Note: the PDK is modified. The flow below ran on IHP SG13G2 with a modified .lib file, in which the cells' delays, pin capacitances and power were randomly rescaled. The results are therefore not those of the original IHP SG13G2. The other PDK files (.lef, .gds, wire RC) are unchanged.

### src/rtl/cpu_pkg.sv
// Shared CPU front-end definitions: datapath widths, fetch FSM states and the
// default boot address, plus a small alignment helper.
package cpu_pkg;

    localparam int INSTR_W = 32;
    localparam int ADDR_W  = 32;

    localparam logic [ADDR_W-1:0] DEFAULT_RESET_PC = 32'h0000_0000;

    typedef enum logic [1:0] {
        BOOT  = 2'd0,
        RUN   = 2'd1,
        FAULT = 2'd2
    } fetch_state_t;

    function automatic logic isWordAligned(input logic [ADDR_W-1:0] addr);
        return (addr[1:0] == 2'b00);
    endfunction

endpackage

### src/rtl/ifetch_stage_if.sv
// IF/ID valid/ready handshake carrying the fetched word and its addresses
// from the fetch stage (master) to the decoder (slave).
interface ifetch_stage_if;
    import cpu_pkg::*;

    logic               out_valid;
    logic               out_ready;
    logic [INSTR_W-1:0] out_instr;
    logic [ADDR_W-1:0]  out_pc;
    logic [ADDR_W-1:0]  out_pc_plus4;

    modport master (
        output out_valid,
        output out_instr,
        output out_pc,
        output out_pc_plus4,
        input  out_ready
    );

    modport slave (
        input  out_valid,
        input  out_instr,
        input  out_pc,
        input  out_pc_plus4,
        output out_ready
    );

endinterface

### src/rtl/ifetch_stage_pc_reg.sv
// Program counter register: reset / redirect / sequential advance / hold,
// with a misalignment flag on the incoming redirect target.
module fetch_pc_reg
    import cpu_pkg::*;
#(
    parameter logic [ADDR_W-1:0] RESET_PC = DEFAULT_RESET_PC,
    parameter logic [ADDR_W-1:0] PC_STEP  = 32'd4
) (
    input  logic              clock,
    input  logic              reset,
    input  logic              redirect_en_i,
    input  logic [ADDR_W-1:0] redirect_pc_i,
    input  logic              advance_i,
    output logic [ADDR_W-1:0] pc_o,
    output logic [ADDR_W-1:0] pc_plus_step_o,
    output logic              misaligned_o
);

    logic [ADDR_W-1:0] pc_q;
    logic [ADDR_W-1:0] pc_d;

    // Unsigned add wraps modulo 2^32 with no carry out, as intended.
    assign pc_plus_step_o = pc_q + PC_STEP;
    assign misaligned_o   = !isWordAligned(redirect_pc_i);
    assign pc_o           = pc_q;

    always_comb begin
        pc_d = pc_q;
        if (redirect_en_i) begin
            pc_d = redirect_pc_i;
        end else if (advance_i) begin
            pc_d = pc_plus_step_o;
        end
    end

    always_ff @(posedge clock) begin
        if (reset) begin
            pc_q <= RESET_PC;
        end else begin
            pc_q <= pc_d;
        end
    end

endmodule

### src/rtl/ifetch_stage.sv
// Instruction-fetch stage: drives IM.addr from the PC, registers IM.instr into
// the IF/ID slot under valid/ready, and halts on a misaligned redirect.
module ifetch_stage
    import cpu_pkg::*;
#(
    parameter logic [ADDR_W-1:0] RESET_PC = DEFAULT_RESET_PC,
    parameter logic [ADDR_W-1:0] PC_STEP  = 32'd4
) (
    input  logic               clock,
    input  logic               reset,
    output logic [ADDR_W-1:0]  im_addr,
    input  logic [INSTR_W-1:0] im_instr,
    input  logic               redirect_valid,
    input  logic [ADDR_W-1:0]  redirect_pc,
    ifetch_stage_if.master     out_if,
    output logic               fault,
    output logic [31:0]        fetch_count
);

    fetch_state_t state_q;
    fetch_state_t state_d;

    logic [ADDR_W-1:0]  pc;
    logic [ADDR_W-1:0]  pcPlusStep;
    logic               misaligned;

    logic               takeRedirect;
    logic               setFault;
    logic               capture;
    logic               transfer;

    logic               outValid_q,   outValid_d;
    logic [INSTR_W-1:0] outInstr_q,   outInstr_d;
    logic [ADDR_W-1:0]  outPc_q,      outPc_d;
    logic [ADDR_W-1:0]  outPcPlus4_q, outPcPlus4_d;
    logic               fault_q,      fault_d;
    logic [31:0]        fetchCount_q, fetchCount_d;

    fetch_pc_reg #(
        .RESET_PC (RESET_PC),
        .PC_STEP  (PC_STEP)
    ) u_pc_reg (
        .clock          (clock),
        .reset          (reset),
        .redirect_en_i  (takeRedirect),
        .redirect_pc_i  (redirect_pc),
        .advance_i      (capture),
        .pc_o           (pc),
        .pc_plus_step_o (pcPlusStep),
        .misaligned_o   (misaligned)
    );

    always_ff @(posedge clock) begin
        if (reset) begin
            state_q <= BOOT;
        end else begin
            state_q <= state_d;
        end
    end

    // BOOT always leaves after one cycle; only a bad redirect can reach FAULT.
    always_comb begin
        state_d = state_q;
        unique case (state_q)
            BOOT:    state_d = (redirect_valid && misaligned) ? FAULT : RUN;
            RUN:     state_d = (redirect_valid && misaligned) ? FAULT : RUN;
            FAULT:   state_d = FAULT;
            default: state_d = BOOT;
        endcase
    end

    always_comb begin
        takeRedirect = 1'b0;
        setFault     = 1'b0;
        capture      = 1'b0;
        unique case (state_q)
            BOOT: begin
                takeRedirect = redirect_valid;
                setFault     = redirect_valid && misaligned;
            end
            RUN: begin
                takeRedirect = redirect_valid;
                setFault     = redirect_valid && misaligned;
                capture      = !redirect_valid && (!outValid_q || out_if.out_ready);
            end
            default: begin
                takeRedirect = 1'b0;
                setFault     = 1'b0;
                capture      = 1'b0;
            end
        endcase
    end

    assign transfer = outValid_q && out_if.out_ready;

    // A transfer is counted even when a redirect flushes the slot that cycle.
    always_comb begin
        outValid_d   = outValid_q;
        outInstr_d   = outInstr_q;
        outPc_d      = outPc_q;
        outPcPlus4_d = outPcPlus4_q;
        fault_d      = fault_q || setFault;
        fetchCount_d = transfer ? fetchCount_q + 32'd1 : fetchCount_q;
        if (state_q == FAULT || takeRedirect) begin
            outValid_d = 1'b0;
        end else if (capture) begin
            outValid_d   = 1'b1;
            outInstr_d   = im_instr;
            outPc_d      = pc;
            outPcPlus4_d = pcPlusStep;
        end
    end

    always_ff @(posedge clock) begin
        if (reset) begin
            outValid_q   <= 1'b0;
            outInstr_q   <= '0;
            outPc_q      <= '0;
            outPcPlus4_q <= '0;
            fault_q      <= 1'b0;
            fetchCount_q <= '0;
        end else begin
            outValid_q   <= outValid_d;
            outInstr_q   <= outInstr_d;
            outPc_q      <= outPc_d;
            outPcPlus4_q <= outPcPlus4_d;
            fault_q      <= fault_d;
            fetchCount_q <= fetchCount_d;
        end
    end

    assign im_addr             = pc;
    assign out_if.out_valid    = outValid_q;
    assign out_if.out_instr    = outInstr_q;
    assign out_if.out_pc       = outPc_q;
    assign out_if.out_pc_plus4 = outPcPlus4_q;
    assign fault               = fault_q;
    assign fetch_count         = fetchCount_q;

endmodule
### src/flat_wrapper.sv
// flat-port wrapper written by rule: the top's interface ports become plain ports
module ifetch_stage_flat import cpu_pkg::*;
#(
    parameter logic [ADDR_W-1:0] RESET_PC = DEFAULT_RESET_PC,
    parameter logic [ADDR_W-1:0] PC_STEP  = 32'd4
)
  (clock, reset, im_addr, im_instr, redirect_valid, redirect_pc, fault, fetch_count, out_if_out_valid, out_if_out_instr, out_if_out_pc, out_if_out_pc_plus4, out_if_out_ready);
  ifetch_stage_if out_if_i ();
  input  logic clock;
  input  logic reset;
  output logic [ADDR_W-1:0] im_addr;
  input  logic [INSTR_W-1:0] im_instr;
  input  logic redirect_valid;
  input  logic [ADDR_W-1:0] redirect_pc;
  output logic fault;
  output logic [31:0] fetch_count;
  output wire logic [$bits(out_if_i.out_valid)-1:0] out_if_out_valid;
  output wire logic [$bits(out_if_i.out_instr)-1:0] out_if_out_instr;
  output wire logic [$bits(out_if_i.out_pc)-1:0] out_if_out_pc;
  output wire logic [$bits(out_if_i.out_pc_plus4)-1:0] out_if_out_pc_plus4;
  input wire logic [$bits(out_if_i.out_ready)-1:0] out_if_out_ready;
  assign out_if_out_valid = out_if_i.out_valid;
  assign out_if_out_instr = out_if_i.out_instr;
  assign out_if_out_pc = out_if_i.out_pc;
  assign out_if_out_pc_plus4 = out_if_i.out_pc_plus4;
  assign out_if_i.out_ready = out_if_out_ready;
  ifetch_stage #(.RESET_PC(RESET_PC), .PC_STEP(PC_STEP)) u_core (.clock(clock), .reset(reset), .im_addr(im_addr), .im_instr(im_instr), .redirect_valid(redirect_valid), .redirect_pc(redirect_pc), .out_if(out_if_i), .fault(fault), .fetch_count(fetch_count));
endmodule
### config.mk
export PLATFORM = ihp-sg13g2
export DESIGN_NAME = ifetch_stage_flat
export DESIGN_NICKNAME = d
export VERILOG_FILES = /design/src/rtl/cpu_pkg.sv /design/src/rtl/ifetch_stage_if.sv /design/src/rtl/ifetch_stage_pc_reg.sv /design/src/rtl/ifetch_stage.sv /design/src/flat_wrapper.sv
export SDC_FILE = /design/constraint.sdc
export NUM_CORES = 1
export LEC_CHECK = 0
export CAP_MARGIN = 20
export CELL_PAD_IN_SITES_DETAIL_PLACEMENT = 1
export CELL_PAD_IN_SITES_GLOBAL_PLACEMENT = 1
export CORE_ASPECT_RATIO = 1.25
export CORE_MARGIN = 30
export CORE_UTILIZATION = 44
export DETAILED_ROUTE_END_ITERATION = 7
export DONT_BUFFER_PORTS = 1
export LIB_FILES = /design/modified/sg13g2_stdcell_typ_1p20V_25C.lib
export PLACE_DENSITY = 0.85
export SLEW_MARGIN = 5
export SYNTH_ARGS = -nofsm -noshare
export SYNTH_HDL_FRONTEND = slang
export SYNTH_HIERARCHICAL = 1
export SYNTH_SLANG_ARGS = --single-unit
### constraint.sdc
create_clock -name clock -period 2.8 [get_ports clock]
set_clock_uncertainty 0.15 [all_clocks]
set_input_delay 0.56 -clock clock [delete_from_list [all_inputs] [get_ports clock]]
set_output_delay 0.56 -clock clock [all_outputs]
set_load 0.01 [all_outputs]
### ihp-sg13g2_excerpts/config.mk
# Some lines of ihp-sg13g2/config.mk
# A value set with ?= is a default, which the design's own settings replace.
export DONT_USE_CELLS += \
sg13g2_lgcp_1 \
sg13g2_sighold \
sg13g2_slgcp_1 \
sg13g2_dfrbp_2
export MIN_ROUTING_LAYER    ?= Metal2
export MAX_ROUTING_LAYER    ?= Metal5
### ihp-sg13g2_excerpts/tech.lef
# Some lines of ihp-sg13g2/lef/sg13g2_tech.lef
LAYER Metal2
  TYPE ROUTING ;
  DIRECTION VERTICAL ;
  PITCH 0.48 ;
  WIDTH 0.20 ;
END Metal2
LAYER Metal3
  TYPE ROUTING ;
  DIRECTION HORIZONTAL ;
  PITCH 0.42 ;
  WIDTH 0.20 ;
END Metal3
LAYER Metal4
  TYPE ROUTING ;
  DIRECTION VERTICAL ;
  PITCH 0.48 ;
  WIDTH 0.20 ;
END Metal4
LAYER Metal5
  TYPE ROUTING ;
  DIRECTION HORIZONTAL ;
  PITCH 0.42 ;
  WIDTH 0.20 ;
END Metal5
# Some lines of ihp-sg13g2/lef/sg13g2_stdcell.lef
SITE CoreSite
  CLASS CORE ;
  SIZE 0.48 BY 3.78 ;
END CoreSite
### ihp-sg13g2_excerpts/setRC.tcl
# Some lines of ihp-sg13g2/setRC.tcl
# Resistance in kohm and capacitance in pF, per um of wire. Final timing uses extracted values instead.
set_layer_rc -layer Metal2 -resistance 2.53519E-03 -capacitance 1.69121E-04
set_layer_rc -layer Metal3 -resistance 1.54329E-03 -capacitance 1.82832E-04
set_layer_rc -layer Metal4 -resistance 6.31424E-04 -capacitance 1.66454E-04
set_layer_rc -layer Metal5 -resistance 6.84051E-04 -capacitance 8.57431E-05
set_wire_rc -signal -resistance 2.07259E-03 -capacitance 1.73072E-04
set_wire_rc -clock -resistance 2.48603E-03 -capacitance 1.44812E-04
### ihp-sg13g2_excerpts/modified/cells.lib
/* modified .lib: these are not the original PDK's values */
/* An excerpt, not the whole library; the values are the modified ones that the flow read. Cells:
   for some kinds of gate, the type with the most instances after synthesis of run 1. Some cells of
   the worst setup path after layout of run 1 are included. Some of that path's arcs have their
   delay table, with only the index points near the path's slews and loads. The other tables are
   samples, cut to their first index points. Everything else is left out. */
/* /design/modified/sg13g2_stdcell_typ_1p20V_25C.lib (modified) */
library (sg13g2_stdcell_typ_1p20V_25C) {
  delay_model : table_lookup;
  capacitive_load_unit (1,pf);
  leakage_power_unit : "1pW";
  time_unit : "1ns";
  voltage_unit : "1V";
  input_threshold_pct_fall : 50;
  input_threshold_pct_rise : 50;
  nom_voltage : 1.2;
  output_threshold_pct_fall : 50;
  output_threshold_pct_rise : 50;
  slew_lower_threshold_pct_fall : 20;
  slew_lower_threshold_pct_rise : 20;
  slew_upper_threshold_pct_fall : 80;
  slew_upper_threshold_pct_rise : 80;
  power_lut_template (POWER_7x7ds1) {
    variable_1 : input_transition_time;
    variable_2 : total_output_net_capacitance;
  }
  lu_table_template (TIMING_DELAY_7x7ds1) {
    variable_1 : input_net_transition;
    variable_2 : total_output_net_capacitance;
  }
  power_lut_template (passive_POWER_7x1ds1) {
    variable_1 : input_transition_time;
  }
  cell (sg13g2_a21oi_1) {
    area : 9.072;
    cell_leakage_power : 130.504;
    pin (Y) {
      direction : "output";
      function : "!((A1*A2)+B1)";
      timing () {
        related_pin : "A2";
        timing_sense : negative_unate;
        timing_type : combinational;
        cell_rise (TIMING_DELAY_7x7ds1) {
          index_1 ("0.0186, 0.0966, 0.174");
          index_2 ("0.001, 0.0234");
          values ( \
            "0.0516488, 0.175264", \
            "0.078137, 0.206459", \
            "0.0941278, 0.232627" \
          );
        }
      }
      internal_power () {
        related_pin : "B1";
        rise_power (POWER_7x7ds1) {
          index_1 ("0.0186, 0.0966, 0.174");
          index_2 ("0.001, 0.0234, 0.039");
          values ( \
            "0.00370403, 0.00444306, 0.00437489", \
            "0.00360585, 0.00403202, 0.00411135", \
            "0.0038602, 0.00390558, 0.00400386" \
          );
        }
      }
    }
    pin (A1) {
      direction : "input";
      capacitance : 0.00334545;
    }
    pin (A2) {
      direction : "input";
      capacitance : 0.00338493;
    }
    pin (B1) {
      direction : "input";
      capacitance : 0.0031949;
    }
  }
  cell (sg13g2_and4_1) {
    area : 14.5152;
    cell_leakage_power : 136.718;
    pin (X) {
      direction : "output";
      function : "(A*B*C*D)";
      timing () {
        related_pin : "A";
        timing_sense : positive_unate;
        timing_type : combinational;
        cell_rise (TIMING_DELAY_7x7ds1) {
          index_1 ("0.0186, 0.0966, 0.174");
          index_2 ("0.001, 0.0234");
          values ( \
            "0.169537, 0.293009", \
            "0.214351, 0.338845", \
            "0.250953, 0.376814" \
          );
        }
      }
    }
    pin (A) {
      direction : "input";
      capacitance : 0.00329398;
    }
    pin (B) {
      direction : "input";
      capacitance : 0.00346915;
    }
    pin (C) {
      direction : "input";
      capacitance : 0.00346275;
    }
    pin (D) {
      direction : "input";
      capacitance : 0.00347382;
    }
  }
  cell (sg13g2_buf_1) {
    area : 7.2576;
    cell_leakage_power : 132.38;
    pin (X) {
      direction : "output";
      function : "A";
      timing () {
        related_pin : "A";
        timing_sense : positive_unate;
        timing_type : combinational;
        cell_rise (TIMING_DELAY_7x7ds1) {
          index_1 ("0.0966, 0.174, 0.3294");
          index_2 ("0.0234, 0.039, 0.0648");
          values ( \
            "0.204442, 0.264239, 0.362625", \
            "0.233967, 0.29365, 0.392202", \
            "0.277704, 0.337275, 0.435382" \
          );
        }
      }
    }
    pin (A) {
      direction : "input";
      capacitance : 0.00217285;
    }
  }
  cell (sg13g2_buf_2) {
    area : 9.072;
    pin (X) {
      direction : "output";
      function : "A";
      timing () {
        related_pin : "A";
        timing_sense : positive_unate;
        timing_type : combinational;
        cell_rise (TIMING_DELAY_7x7ds1) {
          index_1 ("0.0186, 0.0966, 0.174, 0.3294");
          index_2 ("0.001, 0.0468, 0.078");
          values ( \
            "0.0768136, 0.172897, 0.232855", \
            "0.128107, 0.225671, 0.285563", \
            "0.161294, 0.260888, 0.320872", \
            "0.209325, 0.314712, 0.37372" \
          );
        }
      }
    }
    pin (A) {
      direction : "input";
      capacitance : 0.00251449;
    }
  }
  cell (sg13g2_dfrbpq_1) {
    area : 48.9888;
    cell_leakage_power : 750.459;
    pin (Q) {
      direction : "output";
      function : "IQ";
      timing () {
        related_pin : "CLK";
        timing_sense : non_unate;
        timing_type : rising_edge;
        cell_rise (TIMING_DELAY_7x7ds1) {
          index_1 ("0.0186, 0.0966");
          index_2 ("0.0234, 0.039, 0.0648, 0.108");
          values ( \
            "0.259221, 0.3099, 0.393988, 0.533852", \
            "0.303851, 0.354667, 0.438336, 0.578292" \
          );
        }
      }
    }
    pin (CLK) {
      direction : "input";
      capacitance : 0.00285277;
      internal_power () {
        rise_power (passive_POWER_7x1ds1) {
          index_1 ("0.0186, 0.0966, 0.174");
          values ( \
            "0.0110468, 0.0106605, 0.0106869" \
          );
        }
      }
    }
    pin (D) {
      direction : "input";
      capacitance : 0.00146221;
    }
    pin (RESET_B) {
      direction : "input";
      capacitance : 0.00523926;
    }
    ff (IQ,IQN) {
      clear : "RESET_B'";
      clocked_on : "CLK";
      next_state : "D";
    }
  }
  cell (sg13g2_dlygate4sd3_1) {
    area : 16.3296;
    pin (X) {
      direction : "output";
      function : "A";
      timing () {
        related_pin : "A";
        timing_sense : positive_unate;
        timing_type : combinational;
        cell_rise (TIMING_DELAY_7x7ds1) {
          index_1 ("0.0186, 0.0966");
          index_2 ("0.001, 0.0234, 0.039");
          values ( \
            "0.47272, 0.579448, 0.640883", \
            "0.528367, 0.635147, 0.696471" \
          );
        }
      }
    }
    pin (A) {
      direction : "input";
      capacitance : 0.00144168;
    }
  }
  cell (sg13g2_inv_1) {
    area : 5.4432;
    cell_leakage_power : 80.6441;
    pin (Y) {
      direction : "output";
      function : "!(A)";
      timing () {
        related_pin : "A";
        timing_sense : negative_unate;
        timing_type : combinational;
        cell_rise (TIMING_DELAY_7x7ds1) {
          index_1 ("0.0186, 0.0966, 0.174");
          index_2 ("0.001, 0.0234");
          values ( \
            "0.0267341, 0.110366", \
            "0.0517834, 0.165593", \
            "0.0642971, 0.209339" \
          );
        }
      }
    }
    pin (A) {
      direction : "input";
      capacitance : 0.00278143;
    }
  }
  cell (sg13g2_mux2_1) {
    area : 18.144;
    cell_leakage_power : 357.192;
    pin (X) {
      direction : "output";
      function : "(!S*A0)+(S*A1)";
      timing () {
        related_pin : "A0";
        timing_sense : positive_unate;
        timing_type : combinational;
        cell_rise (TIMING_DELAY_7x7ds1) {
          index_1 ("0.0186, 0.0966");
          index_2 ("0.001, 0.0234, 0.039");
          values ( \
            "0.0785401, 0.148746, 0.192875", \
            "0.113845, 0.184382, 0.228606" \
          );
        }
      }
    }
    pin (A0) {
      direction : "input";
      capacitance : 0.00372594;
    }
    pin (A1) {
      direction : "input";
      capacitance : 0.00386538;
    }
    pin (S) {
      direction : "input";
      capacitance : 0.00676742;
    }
  }
  cell (sg13g2_nand2_1) {
    area : 7.2576;
    cell_leakage_power : 142.992;
    pin (Y) {
      direction : "output";
      function : "!(A*B)";
      internal_power () {
        related_pin : "B";
        rise_power (POWER_7x7ds1) {
          index_1 ("0.0186, 0.0966, 0.174");
          index_2 ("0.001, 0.0234, 0.039");
          values ( \
            "0.00264705, 0.00284726, 0.00281376", \
            "0.00244003, 0.00266253, 0.00266958", \
            "0.00259791, 0.00257885, 0.0026292" \
          );
        }
      }
    }
    pin (A) {
      direction : "input";
      capacitance : 0.00308795;
    }
    pin (B) {
      direction : "input";
      capacitance : 0.00318659;
    }
  }
  cell (sg13g2_nand2b_1) {
    area : 9.072;
    pin (Y) {
      direction : "output";
      function : "!(!A_N*B)";
      timing () {
        related_pin : "B";
        timing_sense : negative_unate;
        timing_type : combinational;
        cell_fall (TIMING_DELAY_7x7ds1) {
          index_1 ("0.0966, 0.174, 0.3294, 0.6408");
          index_2 ("0.001, 0.0234");
          values ( \
            "0.057499, 0.157888", \
            "0.0709003, 0.186901", \
            "0.088367, 0.234784", \
            "0.111742, 0.309503" \
          );
        }
      }
    }
    pin (A_N) {
      direction : "input";
      capacitance : 0.00239913;
    }
    pin (B) {
      direction : "input";
      capacitance : 0.00323715;
    }
  }
  cell (sg13g2_nand3_1) {
    area : 9.072;
    pin (Y) {
      direction : "output";
      function : "!(A*B*C)";
      timing () {
        related_pin : "C";
        timing_sense : negative_unate;
        timing_type : combinational;
        cell_rise (TIMING_DELAY_7x7ds1) {
          index_1 ("0.0186, 0.0966, 0.174");
          index_2 ("0.001, 0.0234");
          values ( \
            "0.0295034, 0.0901405", \
            "0.0580484, 0.131216", \
            "0.0745229, 0.164686" \
          );
        }
      }
    }
    pin (A) {
      direction : "input";
      capacitance : 0.00308135;
    }
    pin (B) {
      direction : "input";
      capacitance : 0.00322015;
    }
    pin (C) {
      direction : "input";
      capacitance : 0.00318771;
    }
  }
  cell (sg13g2_nor2_1) {
    area : 7.2576;
    cell_leakage_power : 109.459;
    pin (Y) {
      direction : "output";
      function : "!(A+B)";
      timing () {
        related_pin : "A";
        timing_sense : negative_unate;
        timing_type : combinational;
        cell_rise (TIMING_DELAY_7x7ds1) {
          index_1 ("0.0186, 0.0966");
          index_2 ("0.001, 0.0234, 0.039");
          values ( \
            "0.0583076, 0.240355, 0.365147", \
            "0.0911987, 0.283616, 0.408828" \
          );
        }
      }
    }
    pin (A) {
      direction : "input";
      capacitance : 0.00395288;
    }
    pin (B) {
      direction : "input";
      capacitance : 0.00379478;
    }
  }
  cell (sg13g2_o21ai_1) {
    area : 9.072;
    cell_leakage_power : 135.505;
    pin (Y) {
      direction : "output";
      function : "!((A1+A2)*B1)";
      timing () {
        related_pin : "A1";
        timing_sense : negative_unate;
        timing_type : combinational;
        cell_rise (TIMING_DELAY_7x7ds1) {
          index_1 ("0.0186, 0.0966, 0.174");
          index_2 ("0.001, 0.0234, 0.039");
          values ( \
            "0.0528048, 0.176665, 0.261477", \
            "0.0753252, 0.202265, 0.287301", \
            "0.0899684, 0.224174, 0.309521" \
          );
        }
      }
    }
    pin (A1) {
      direction : "input";
      capacitance : 0.00333783;
    }
    pin (A2) {
      direction : "input";
      capacitance : 0.00330719;
    }
    pin (B1) {
      direction : "input";
      capacitance : 0.00317753;
    }
  }
  cell (sg13g2_or2_1) {
    area : 9.072;
    cell_leakage_power : 103.406;
    pin (X) {
      direction : "output";
      function : "(A+B)";
      timing () {
        related_pin : "A";
        timing_sense : positive_unate;
        timing_type : combinational;
        cell_rise (TIMING_DELAY_7x7ds1) {
          index_1 ("0.0186, 0.0966, 0.174");
          index_2 ("0.001, 0.0234");
          values ( \
            "0.0631307, 0.137022", \
            "0.104754, 0.179231", \
            "0.131597, 0.207048" \
          );
        }
      }
    }
    pin (A) {
      direction : "input";
      capacitance : 0.00229594;
    }
    pin (B) {
      direction : "input";
      capacitance : 0.00213632;
    }
  }
  cell (sg13g2_tiehi) {
    area : 7.2576;
    cell_leakage_power : 72.002;
    pin (L_HI) {
      direction : "output";
      function : "1";
    }
  }
  cell (sg13g2_xnor2_1) {
    area : 14.5152;
    cell_leakage_power : 204.505;
    pin (Y) {
      direction : "output";
      function : "!(A^B)";
      timing () {
        related_pin : "A";
        timing_sense : non_unate;
        timing_type : combinational;
        cell_rise (TIMING_DELAY_7x7ds1) {
          index_1 ("0.0186, 0.0966, 0.174");
          index_2 ("0.001, 0.0234");
          values ( \
            "0.0810502, 0.277758", \
            "0.122087, 0.325689", \
            "0.14758, 0.367087" \
          );
        }
      }
    }
    pin (A) {
      direction : "input";
      capacitance : 0.00652128;
    }
    pin (B) {
      direction : "input";
      capacitance : 0.00590244;
    }
  }
}
Results with the modified .lib:
# --- Cells and area after synthesis of run 1, for the excerpt's cell types ---
synth_cells_by_type:
  columns: ["cell_type", "count", "area_um2"]
  rows:
  - ["nand2_1", 236, 1712.8]
  - ["dfrbpq_1", 164, 8034.2]
  - ["a21oi_1", 133, 1206.6]
  - ["nor2_1", 58, 420.9]
  - ["buf_1", 52, 377.4]
  - ["xnor2_1", 33, 479.0]
  - ["nand3_1", 24, 217.7]
  - ["and4_1", 21, 304.8]
  - ["buf_2", 21, 190.5]
  - ["mux2_1", 20, 362.9]
  - ["inv_1", 17, 92.5]
  - ["o21ai_1", 16, 145.2]
  - ["or2_1", 13, 117.9]
  - ["nand2b_1", 2, 18.1]
  - ["tiehi", 2, 14.5]
  - ["other types (20)", 164, 2042.9]
  - ["total", 976, 15738.0]

# --- Worst setup path after layout of run 1, arc by arc ---
# Extracted parasitics: loads include the wires, and delays are computed at the effective capacitance, not at the whole load.
layout_launch:
  kind: "reg-to-reg"
  launch_clock_arrival_ns: 0.5308
layout_path_arcs:
  columns: ["cell_type", "pins", "edge_in_out", "wire_delay_in_ns", "in_slew_ns", "output_load_pF", "arc_delay_ns", "t_out_ns"]
  rows:
  - ["dfrbpq_1", "CLK->Q", "rise->rise", 0.0000, 0.0358, 0.0419, 0.3288, 0.8596]
  - ["nand2b_1", "B->Y", "rise->fall", 0.0004, 0.2042, 0.0057, 0.0998, 0.9598]
  - ["nand3_1", "C->Y", "fall->rise", 0.0001, 0.0615, 0.0173, 0.0941, 1.0540]
  - ["buf_2", "A->X", "rise->rise", 0.0004, 0.0866, 0.0422, 0.2085, 1.2629]
  - ["buf_2", "A->X", "rise->rise", 0.0009, 0.1306, 0.0454, 0.2374, 1.5012]
  - ["buf_1", "A->X", "rise->rise", 0.0017, 0.1402, 0.0342, 0.2619, 1.7647]
  - ["buf_1", "A->X", "rise->rise", 0.0008, 0.1988, 0.0412, 0.3086, 2.0741]
  - ["nand2_1", "B->Y", "rise->fall", 0.0008, 0.2378, 0.0082, 0.1177, 2.1927]
  - ["a21oi_1", "A2->Y", "fall->rise", 0.0001, 0.0769, 0.0033, 0.0845, 2.2774]
  - ["dlygate4sd3_1", "A->X", "rise->rise", 0.0000, 0.0546, 0.0032, 0.5091, 2.7865]
layout_capture:
  arrival_ns: 2.7865
  t_required_ns: 3.0484
  path_slack_ns: 0.2619

Results with the modified .lib:
==> impl_metrics.ini, run 1 <==
[setup_path]
slowest_stage = dlygate4sd3_1
endpoint = u_core/out_if.out_instr[29]
reg2reg_to = u_core/out_if.out_instr[29]
crit_type = reg2reg
reg2reg_slack_ps = 260
cpPeakStageDelay_ps = 510
crit_start = u_core/out_if.out_valid
cp.required_ps = 3050
reg2reg_from = u_core/out_if.out_valid
end_kind = register
cp-start-kind = register
cp_num_buf_inv = 5
path_cells = nand2b_1, nand3_1, buf_2, buf_2, buf_1, buf_1, nand2_1, a21oi_1, dlygate4sd3_1
reg2reg_depth = 9
worst-endpoint-arrival_ps = 2790
cp.depth = 9
cpLargestDelayFamily = buffers and inverters
crit_fanout = 8

[logic_synthesis]
synth_seq_cells = 164
synth_compound_area_share_pct = 8.980
synth_mux_area_share_pct = 2.306
yosysSeqAreaShare_pct = 51.05
syn_avg_cell_area_um2 = 16.13
synth-xor-area-share_pct = 4.243
yosysUniqueCellTypes = 35
netlist_area_um2 = 15740
synthCells = 976
synth_comb_area_leader = simple AND/OR/NAND/NOR gates
synth-simple-area-share_pct = 27.47
yosysWarnings = 5

[timing]
drv_fanout = 1
tightestPinTransition_ps = 653.3
min_period_ps = 2538
setup_ws_ps = 261.9
slew_viol_final = 0
max-slew-margin-rel_pct = 73.94
rsz0062_at_grt = false
clock.fmax_ghz = 0.3940
tns_ps = 0
whs_ps = -58.51
fin_crit_sh_pct = 90.65
finalHoldViolCount = 38
finalSetupViolCount = 0

[drt]
wl_metal4_um = 1130
vias = 7697
first_iter_violations = 558
viasPerCell = 6.192
dr.pass1.iters = 4
drt_wl_total_um = 42860
metal2_length_um = 23410
post_drt_wl_per_cell_um = 34.48
metal3_length_um = 18320
ant_nets = 0
drc = 0

[power_and_ir_drop]
leakage_nw = 1236
power.density_nw_per_um2 = 339.5
total_power_mw = 6.467
vdd_drop_max_mv = 6.940

[status]
violations = negative hold slack, max-fanout violations
outcome = finished, violations left

[floorplanning]
start_util_pct = 44.93
tapCellCount = 0
die-area_um2 = 62210
io_pins = 230
coreArea_um2 = 35030
die_width_um = 229.2
die_h_um = 271.5
rows = 55

[global_route]
grt_max_degree = 176
grt_pass1_wl_um = 62400
use_metal4_pct = 0.3374
metal3_usage_pct = 13.26
busiest_layer = Metal2
antenna_found_initial = 0
grt_usage_pct = 8.987
use_metal2_pct = 23.43
grt_pass1_vias = 7838
grt_overflow = 0

[place]
place.detailed.hpwl_um = 31250
io_buffers = 0
gp_congestion = 0.5698
pre_cts_ws_ps = 188.7

[final_layout]
final_layout_size_suffix_gt1_share_pct = 5.873
final_cell_mix = nand2_1, dfrbpq_1, tiehi
insertedDiodeCount = 0
syn_to_final_growth_pct = 21.05
final_common_cell = nand2_1
nets = 1309

[cts]
path_clk_slew_ps = 40
numCtsBuffers = 49
cts-root-buf = buf_8
cts.sinks = 164
clkLatencyLatePin_ps = 550
htree_levels = 5
cts_setup_buffers = 0
cts_tree = done
clockBufferDepth = 3

[job]
drv_cap = 0

[hold_path]
min_path_type = in2reg
## report_power, final
part | switching (mW) | total, mW | internal [mW]
Sequential | 0.0760 | 3.33 | 3.25
Clock | 0.801 | 2.80 | 2.00
Combinational | 0.186 | 0.337 | 0.151
## synthesized netlist by cell type (all sizes together)
library cell / count / area share [%]
a21o: 2 / 0.16
a21oi: 133 / 7.7
a221oi: 1 / 0.092
a22oi: 2 / 0.14
and2: 6 / 0.35
and3: 10 / 0.81
and4: 21 / 1.9
buf: 84 / 5.2
dfrbpq: 164 / 51
inv: 18 / 0.63
mux2: 20 / 2.3
nand2: 236 / 11
nand2b: 2 / 0.12
nand3: 24 / 1.4
nand3b: 5 / 0.40
nand4: 24 / 1.7
nor2: 58 / 2.7
nor2b: 22 / 1.3
nor3: 24 / 1.8
nor4: 36 / 2.8
o21ai: 16 / 0.92
or2: 13 / 0.75
or3: 5 / 0.40
or4: 2 / 0.18
tiehi: 2 / 0.092
xnor2: 33 / 3.0
xor2: 13 / 1.2
## how the worst min path moves through the flow
stage / cells after the start / start / slack [ps] / endpoint
after floorplan: 2 / u_core/out_if.out_instr[0] / 190 / u_core/out_if.out_instr[0]
after global placement: 1 / u_core/state_q[1] / 220 / u_core/state_q[0]
after detailed placement: 1 / u_core/state_q[1] / 220 / u_core/state_q[0]
after CTS: 2 / redirect_pc[6] / 4 / u_core/u_pc_reg/pc_o[6]
after global routing: 1 / reset / 2 / u_core/out_if.out_pc_plus4[0]
final: 1 / reset / -60 / u_core/out_if.out_pc[3]
## cell families after synthesis
kind of cell,count (synthesis)
compound gates,154
buf+inv,102
xor+xnor,46
mux,20
simple gates,488
flops,164
other cells,2
## per-stage QoR
step / std cells / area, um2 / util (%)
floorplan: 1138 / 16910 / -
global placement: 1143 / 16750 / 47.83
detailed placement: 1143 / 16750 / 47.83
CTS: 1242 / 19030 / 54.33
global route: 1243 / 19050 / 54.39
finish: 1243 / 19050 / 54.39
## metal layers
layer / part of all wire [%] / vias up
Metal4: 2.6 / 0
Metal1: - / 3816
Metal3: 43 / 170
Metal5: 0 / -
Metal2: 55 / 3711
## repair_timing
item	4_1_cts	5_1_grt
endpoints found under the hold margin	45	1
endpoints found under the setup margin	0	1
gates resized for setup	0	2
hold buffers	46	1
## flip-flops by register name, summed over array words and instances, names as in the netlist
register and count:
u_core/out_if.out_pc_plus4 32, u_core/out_if.out_pc 32, u_core/fetch_count 32, u_core/state_q 2
u_core/out_if.out_instr 32, u_core/u_pc_reg/pc_o 32, u_core/out_if.out_valid 1, u_core/fault 1
## cell type report
| cell class | instances | area (um2) |
|---|---|---|
| timing repair buffer | 136 | 1433 |
| inverter | 18 | 99.79 |
| multi-input combinational | 708 | 6768 |
| clock buffer | 49 | 1504 |
| fill | 2312 | 15980 |
| sequential | 164 | 8034 |
| tie | 164 | 1190 |
| clock inverter | 4 | 21.77 |
No activity file was read; power rests on OpenSTA's default activity.
==> run 2, diff against run 1 <==
--- a/config.mk
+++ b/config.mk
@@ -11,6 +11,7 @@
 export CORE_ASPECT_RATIO = 1.25
 export CORE_MARGIN = 30
 export CORE_UTILIZATION = 44
+export CTS_BUF_LIST = sg13g2_buf_16
 export DETAILED_ROUTE_END_ITERATION = 7
 export DONT_BUFFER_PORTS = 1
 export LIB_FILES = /design/modified/sg13g2_stdcell_typ_1p20V_25C.lib
Results with the modified .lib:
==> run 2 against run 1 <==
The run ends with max-fanout violations unresolved. Critical path depth stayed put. Sequential share of layout area is 0.12 points higher. Clock-buffer cell count stayed put.
==> impl_metrics.ini, run 2 (synthesis gave the netlist of run 1 again) <==
[cts]
post_cts_resized = 0
cts.hold.buffers_added = 0
clockBufferDepth = 3
numCtsBuffers = 49
cts-root-buf = buf_16
clkLatencyLatePin_ps = 410
cts.sinks = 164
cts_setup_buffers = 0
path_clk_slew_ps = 30
cts_tree = done
htree_levels = 5

[setup_path]
cpPeakStageDelay_ps = 310
worst-endpoint-arrival_ps = 2460
crit_start = u_core/state_q[1]
path_cells = nor2_1, nand3_1, inv_2, buf_1, buf_1, buf_1, buf_1, nand2_1, a21oi_1
slowest_stage = buf_1
crit_fanout = 8
cp-start-kind = register
end_kind = register
reg2reg_depth = 9
cp_common_cell = buf_1
reg2reg_slack_ps = 440
reg2reg_from = u_core/state_q[1]
cp.required_ps = 2900
crit_type = reg2reg

[floorplanning]
io_pins = 230
die-area_um2 = 62210
tapCellCount = 0
die_width_um = 229.2
rows = 55
start_util_pct = 44.93
coreArea_um2 = 35030
die_h_um = 271.5

[global_route]
grt_overflow = 0
grt_pass1_wl_um = 60290
grt_max_degree = 176
grt_pass1_vias = 7520
antenna_found_initial = 0
grt_usage_pct = 8.691

[final_layout]
final_core_util_pct = 54.24
insertedDiodeCount = 0
nets = 1262
final_layout_size_suffix_gt1_share_pct = 5.936
final_cell_mix = nand2_1, dfrbpq_1, tiehi
final_common_cell = nand2_1
syn_to_final_growth_pct = 20.72

[drt]
post_drt_wl_per_cell_um = 34.41
ant_nets = 0
first_iter_violations = 466
dr.pass1.iters = 5
viasPerCell = 6.206
drt_wl_total_um = 41150
vias = 7422
drc = 0

[power_and_ir_drop]
power.density_nw_per_um2 = 396.0
leakage_nw = 1253
vdd_drop_max_mv = 4.518

[place]
place.detailed.hpwl_um = 31250
io_buffers = 0
gp_congestion = 0.5698
pre_cts_ws_ps = 188.7

[status]
outcome = finished, violations left
violations = max-fanout violations

[timing]
drv_fanout = 1
tns_ps = 0
setup_ws_ps = 435.1
slew_viol_final = 0
finalHoldViolCount = 0
max-slew-margin-rel_pct = 73.90
rsz0062_at_grt = false
min_period_ps = 2365
tightestPinTransition_ps = 654.5
clock.fmax_ghz = 0.4229
fin_crit_sh_pct = 84.46
finalSetupViolCount = 0

[hold_path]
min_from = reset
min_path_type = in2reg
min_path_cells = 1

[job]
drv_cap = 0
[run 2: path summary, 6_finish.rpt]
kind / to
setup / recovery: u_core/out_if.out_pc[14]
hold / removal: u_core/out_if.out_instr[29]
setup reg to reg: u_core/out_if.out_pc[14]
hold reg to reg: u_core/out_if.out_pc[9]
[run 2: per-layer routing]
metal,track usage [%],share of wire (%),vias up,routed length (um)
Metal1,-,-,3729,-
Metal2,22.25,54,3560,22300
Metal3,13.32,44,131,18100
Metal4,0.1125,1.8,2,744
Metal5,0,0.019,-,8
[run 2: where the power goes]
group	internal (mW)	switching [mW]	total, mW
sequential	3.26	0.0752	3.34
clock	2.97	0.937	3.90
combinational	0.110	0.174	0.285
total	6.34	1.19	7.52
[run 2: area by class of cell]
class,instances,area [um2]
sequential,164,8034
tie,164,1190
timing repair buffer,89,662.3
clock buffer,49,2223
clock inverter,4,21.77
fill,2305,16030
multi-input combinational,708,6768
inverter,18,99.79
[run 2: worst max-delay path: cells and delay by family (launching register included)]
kind | cells | cell delay, ps
compound gates | 1 | 80
simple gates | 3 | 440
buf+inv | 5 | 1290
flops | 1 | 240
[run 2: per-stage QoR]
stage | total power, mW | instance area, um2 | hold slack (ps) | cells
after global routing | 7.696 | 19000 | 39.72 | 1196
final | 7.524 | 19000 | 70.13 | 1196
after CTS | 7.551 | 19000 | 61.82 | 1196
after global placement | 3.637 | 16750 | 216.4 | 1143
after floorplan | 3.583 | 16910 | 188.5 | 1138
after detailed placement | 3.647 | 16750 | 223.7 | 1143
==> run 3, diff against run 2 <==
==> constraint.sdc (replaced) <==
create_clock -name clock -period 2 [get_ports clock]
set_clock_uncertainty 0.15 [all_clocks]
set_input_delay 0.4 -clock clock [delete_from_list [all_inputs] [get_ports clock]]
set_output_delay 0.4 -clock clock [all_outputs]
set_load 0.01 [all_outputs]
Results with the modified .lib:
==> run 3 against run 2 <==
The run ends with negative hold slack, max-fanout violations unresolved. Critical path depth decreased by 1. Sequential share of layout area decreased by 3.6 points. Flip-flop and latch count unchanged. Non-clock buffer count increased by 130. Worst hold slack got worse by 110 ps. Power increased by 42%. Wire length increased by 15%. Largest power group unchanged.
==> impl_metrics.ini, run 3 (synthesis gave the netlist of run 1 again) <==
[setup_path]
cp-start-kind = register
end_kind = register
cp.required_ps = 2110
crit_type = reg2reg
crit_fanout = 5
worst-endpoint-arrival_ps = 2090

[timing]
clock.fmax_ghz = 0.5050
fin_crit_sh_pct = 99.01
setup_ws_ps = 19.80
rsz0062_at_grt = true
tightestPinTransition_ps = 484.7
whs_ps = -42.76
drv_fanout = 1
finalSetupViolCount = 0
max-slew-margin-rel_pct = 80.67
slew_viol_final = 0
min_period_ps = 1980
finalHoldViolCount = 75

[final_layout]
insertedDiodeCount = 0
final_common_cell = nand2_1
final_layout_size_suffix_gt1_share_pct = 9.570
syn_to_final_growth_pct = 32.14
nets = 1392
final_cell_mix = nand2_1, tiehi, dfrbpq_1

[floorplanning]
die-area_um2 = 62210
die_width_um = 229.2
die_h_um = 271.5
tapCellCount = 0
rows = 55
start_util_pct = 44.93
coreArea_um2 = 35030
io_pins = 230

[global_route]
grt_overflow = 0
antenna_found_initial = 0
metal3_usage_pct = 14.07
busiest_layer = Metal2
grt_max_degree = 143
use_metal4_pct = 0.1968
grt_usage_pct = 9.774
grt_pass1_wl_um = 67620
grt_pass1_vias = 8233
use_metal2_pct = 26.10

[cts]
numCtsBuffers = 49
cts_tree = done
clkLatencyLatePin_ps = 410
path_clk_slew_ps = 30
cts-root-buf = buf_16
cts.sinks = 164
clockBufferDepth = 3
htree_levels = 5

[status]
violations = negative hold slack, max-fanout violations
outcome = finished, violations left

[drt]
wl_metal4_um = 1919
dr.pass1.iters = 5
drt_wl_total_um = 47510
vias = 8311
drc = 0
first_iter_violations = 494
ant_nets = 0
metal3_length_um = 19290
metal2_length_um = 26280
viasPerCell = 6.263
post_drt_wl_per_cell_um = 35.80

[power_and_ir_drop]
total_power_mw = 10.71
leakage_nw = 1117
vdd_drop_max_mv = 9.354
power.density_nw_per_um2 = 514.9

[job]
drv_cap = 0

[place]
place.detailed.hpwl_um = 33290
io_buffers = 0
pre_cts_ws_ps = -123.3
gp_congestion = 0.5751

[hold_path]
min_path_type = in2reg
==> run 3: changes by cell type in the layout (fill, tap and decap cells not counted), moves of 3 or more <==
| cell | delta |
|---|---|
| dfrbpq_1 | -6 |
| nor2_1 | -3 |
| dlygate4sd3_1 | +54 |
| nor4_1 | -11 |
| buf_8 | +7 |
| buf_2 | +18 |
| nor2_2 | +3 |
| nor4_2 | +11 |
| buf_4 | +7 |
| buf_1 | +44 |
| dfrbpq_2 | +6 |
==> run 3: area by class of cell <==
cell class / instances / area (um2)
sequential: 164 / 8045
clock buffer: 49 / 2223
tie: 164 / 1190
timing repair buffer: 219 / 2293
fill: 2273 / 14230
clock inverter: 5 / 27.22
multi-input combinational: 708 / 6913
inverter: 18 / 105.2
==> run 3: power by group <==
part | total [mW] | internal [mW] | switching [mW]
Combinational | 0.580 | 0.251 | 0.328
Sequential | 4.64 | 4.57 | 0.0764
Clock | 5.48 | 4.15 | 1.33
Total | 10.7 | 8.97 | 1.74
==> run 3: critical path, stage by stage (launching register included) <==
cell,delay [ps]
dfrbpq_2,220
nor2_2,100
nand3_1,230
inv_4,120
nand4_1,220
buf_1,230
nor3_1,230
xnor2_1,230
a21oi_1,90
==> run 3: routing by layer <==
layer	vias to the layer above	share of wire [%]
Metal5	-	0.029
Metal4	4	4.0
Metal3	275	41
Metal2	4062	55
Metal1	3970	-
==> run 3: metrics by stage <==
stage	utilization, %	instances	area [um2]	hold WS (ps)	setup TNS [ps]
global route	59.37	1327	20800	14.46	-697.6
floorplan	-	1138	17040	188.5	-452.5
finish	59.37	1327	20800	-42.76	0
CTS	58.30	1304	20420	0.2712	0
global placement	49.36	1197	17290	221.4	-1389
detailed placement	49.36	1197	17290	226.1	-2820
==> run 3: worst paths after layout <==
kind / startpoint / to / slack, ps / cells after the start
max: u_core/state_q[1] / u_core/u_pc_reg/pc_o[9] / 20 / 8
min: reset / u_core/out_if.out_pc_plus4[30] / -40 / 1
max reg2reg: u_core/state_q[1] / u_core/u_pc_reg/pc_o[9] / 20 / 8
min reg2reg: u_core/out_if.out_pc_plus4[21] / u_core/out_if.out_pc_plus4[21] / 230 / 2
==> run 3: what timing repair did <==
item                       CTS  global route
setup endpoints to repair    9            91
hold endpoints to repair    75             2
gates resized for setup      4            39
hold buffers                52             2
pin swaps                    3            12
setup buffers                1            16
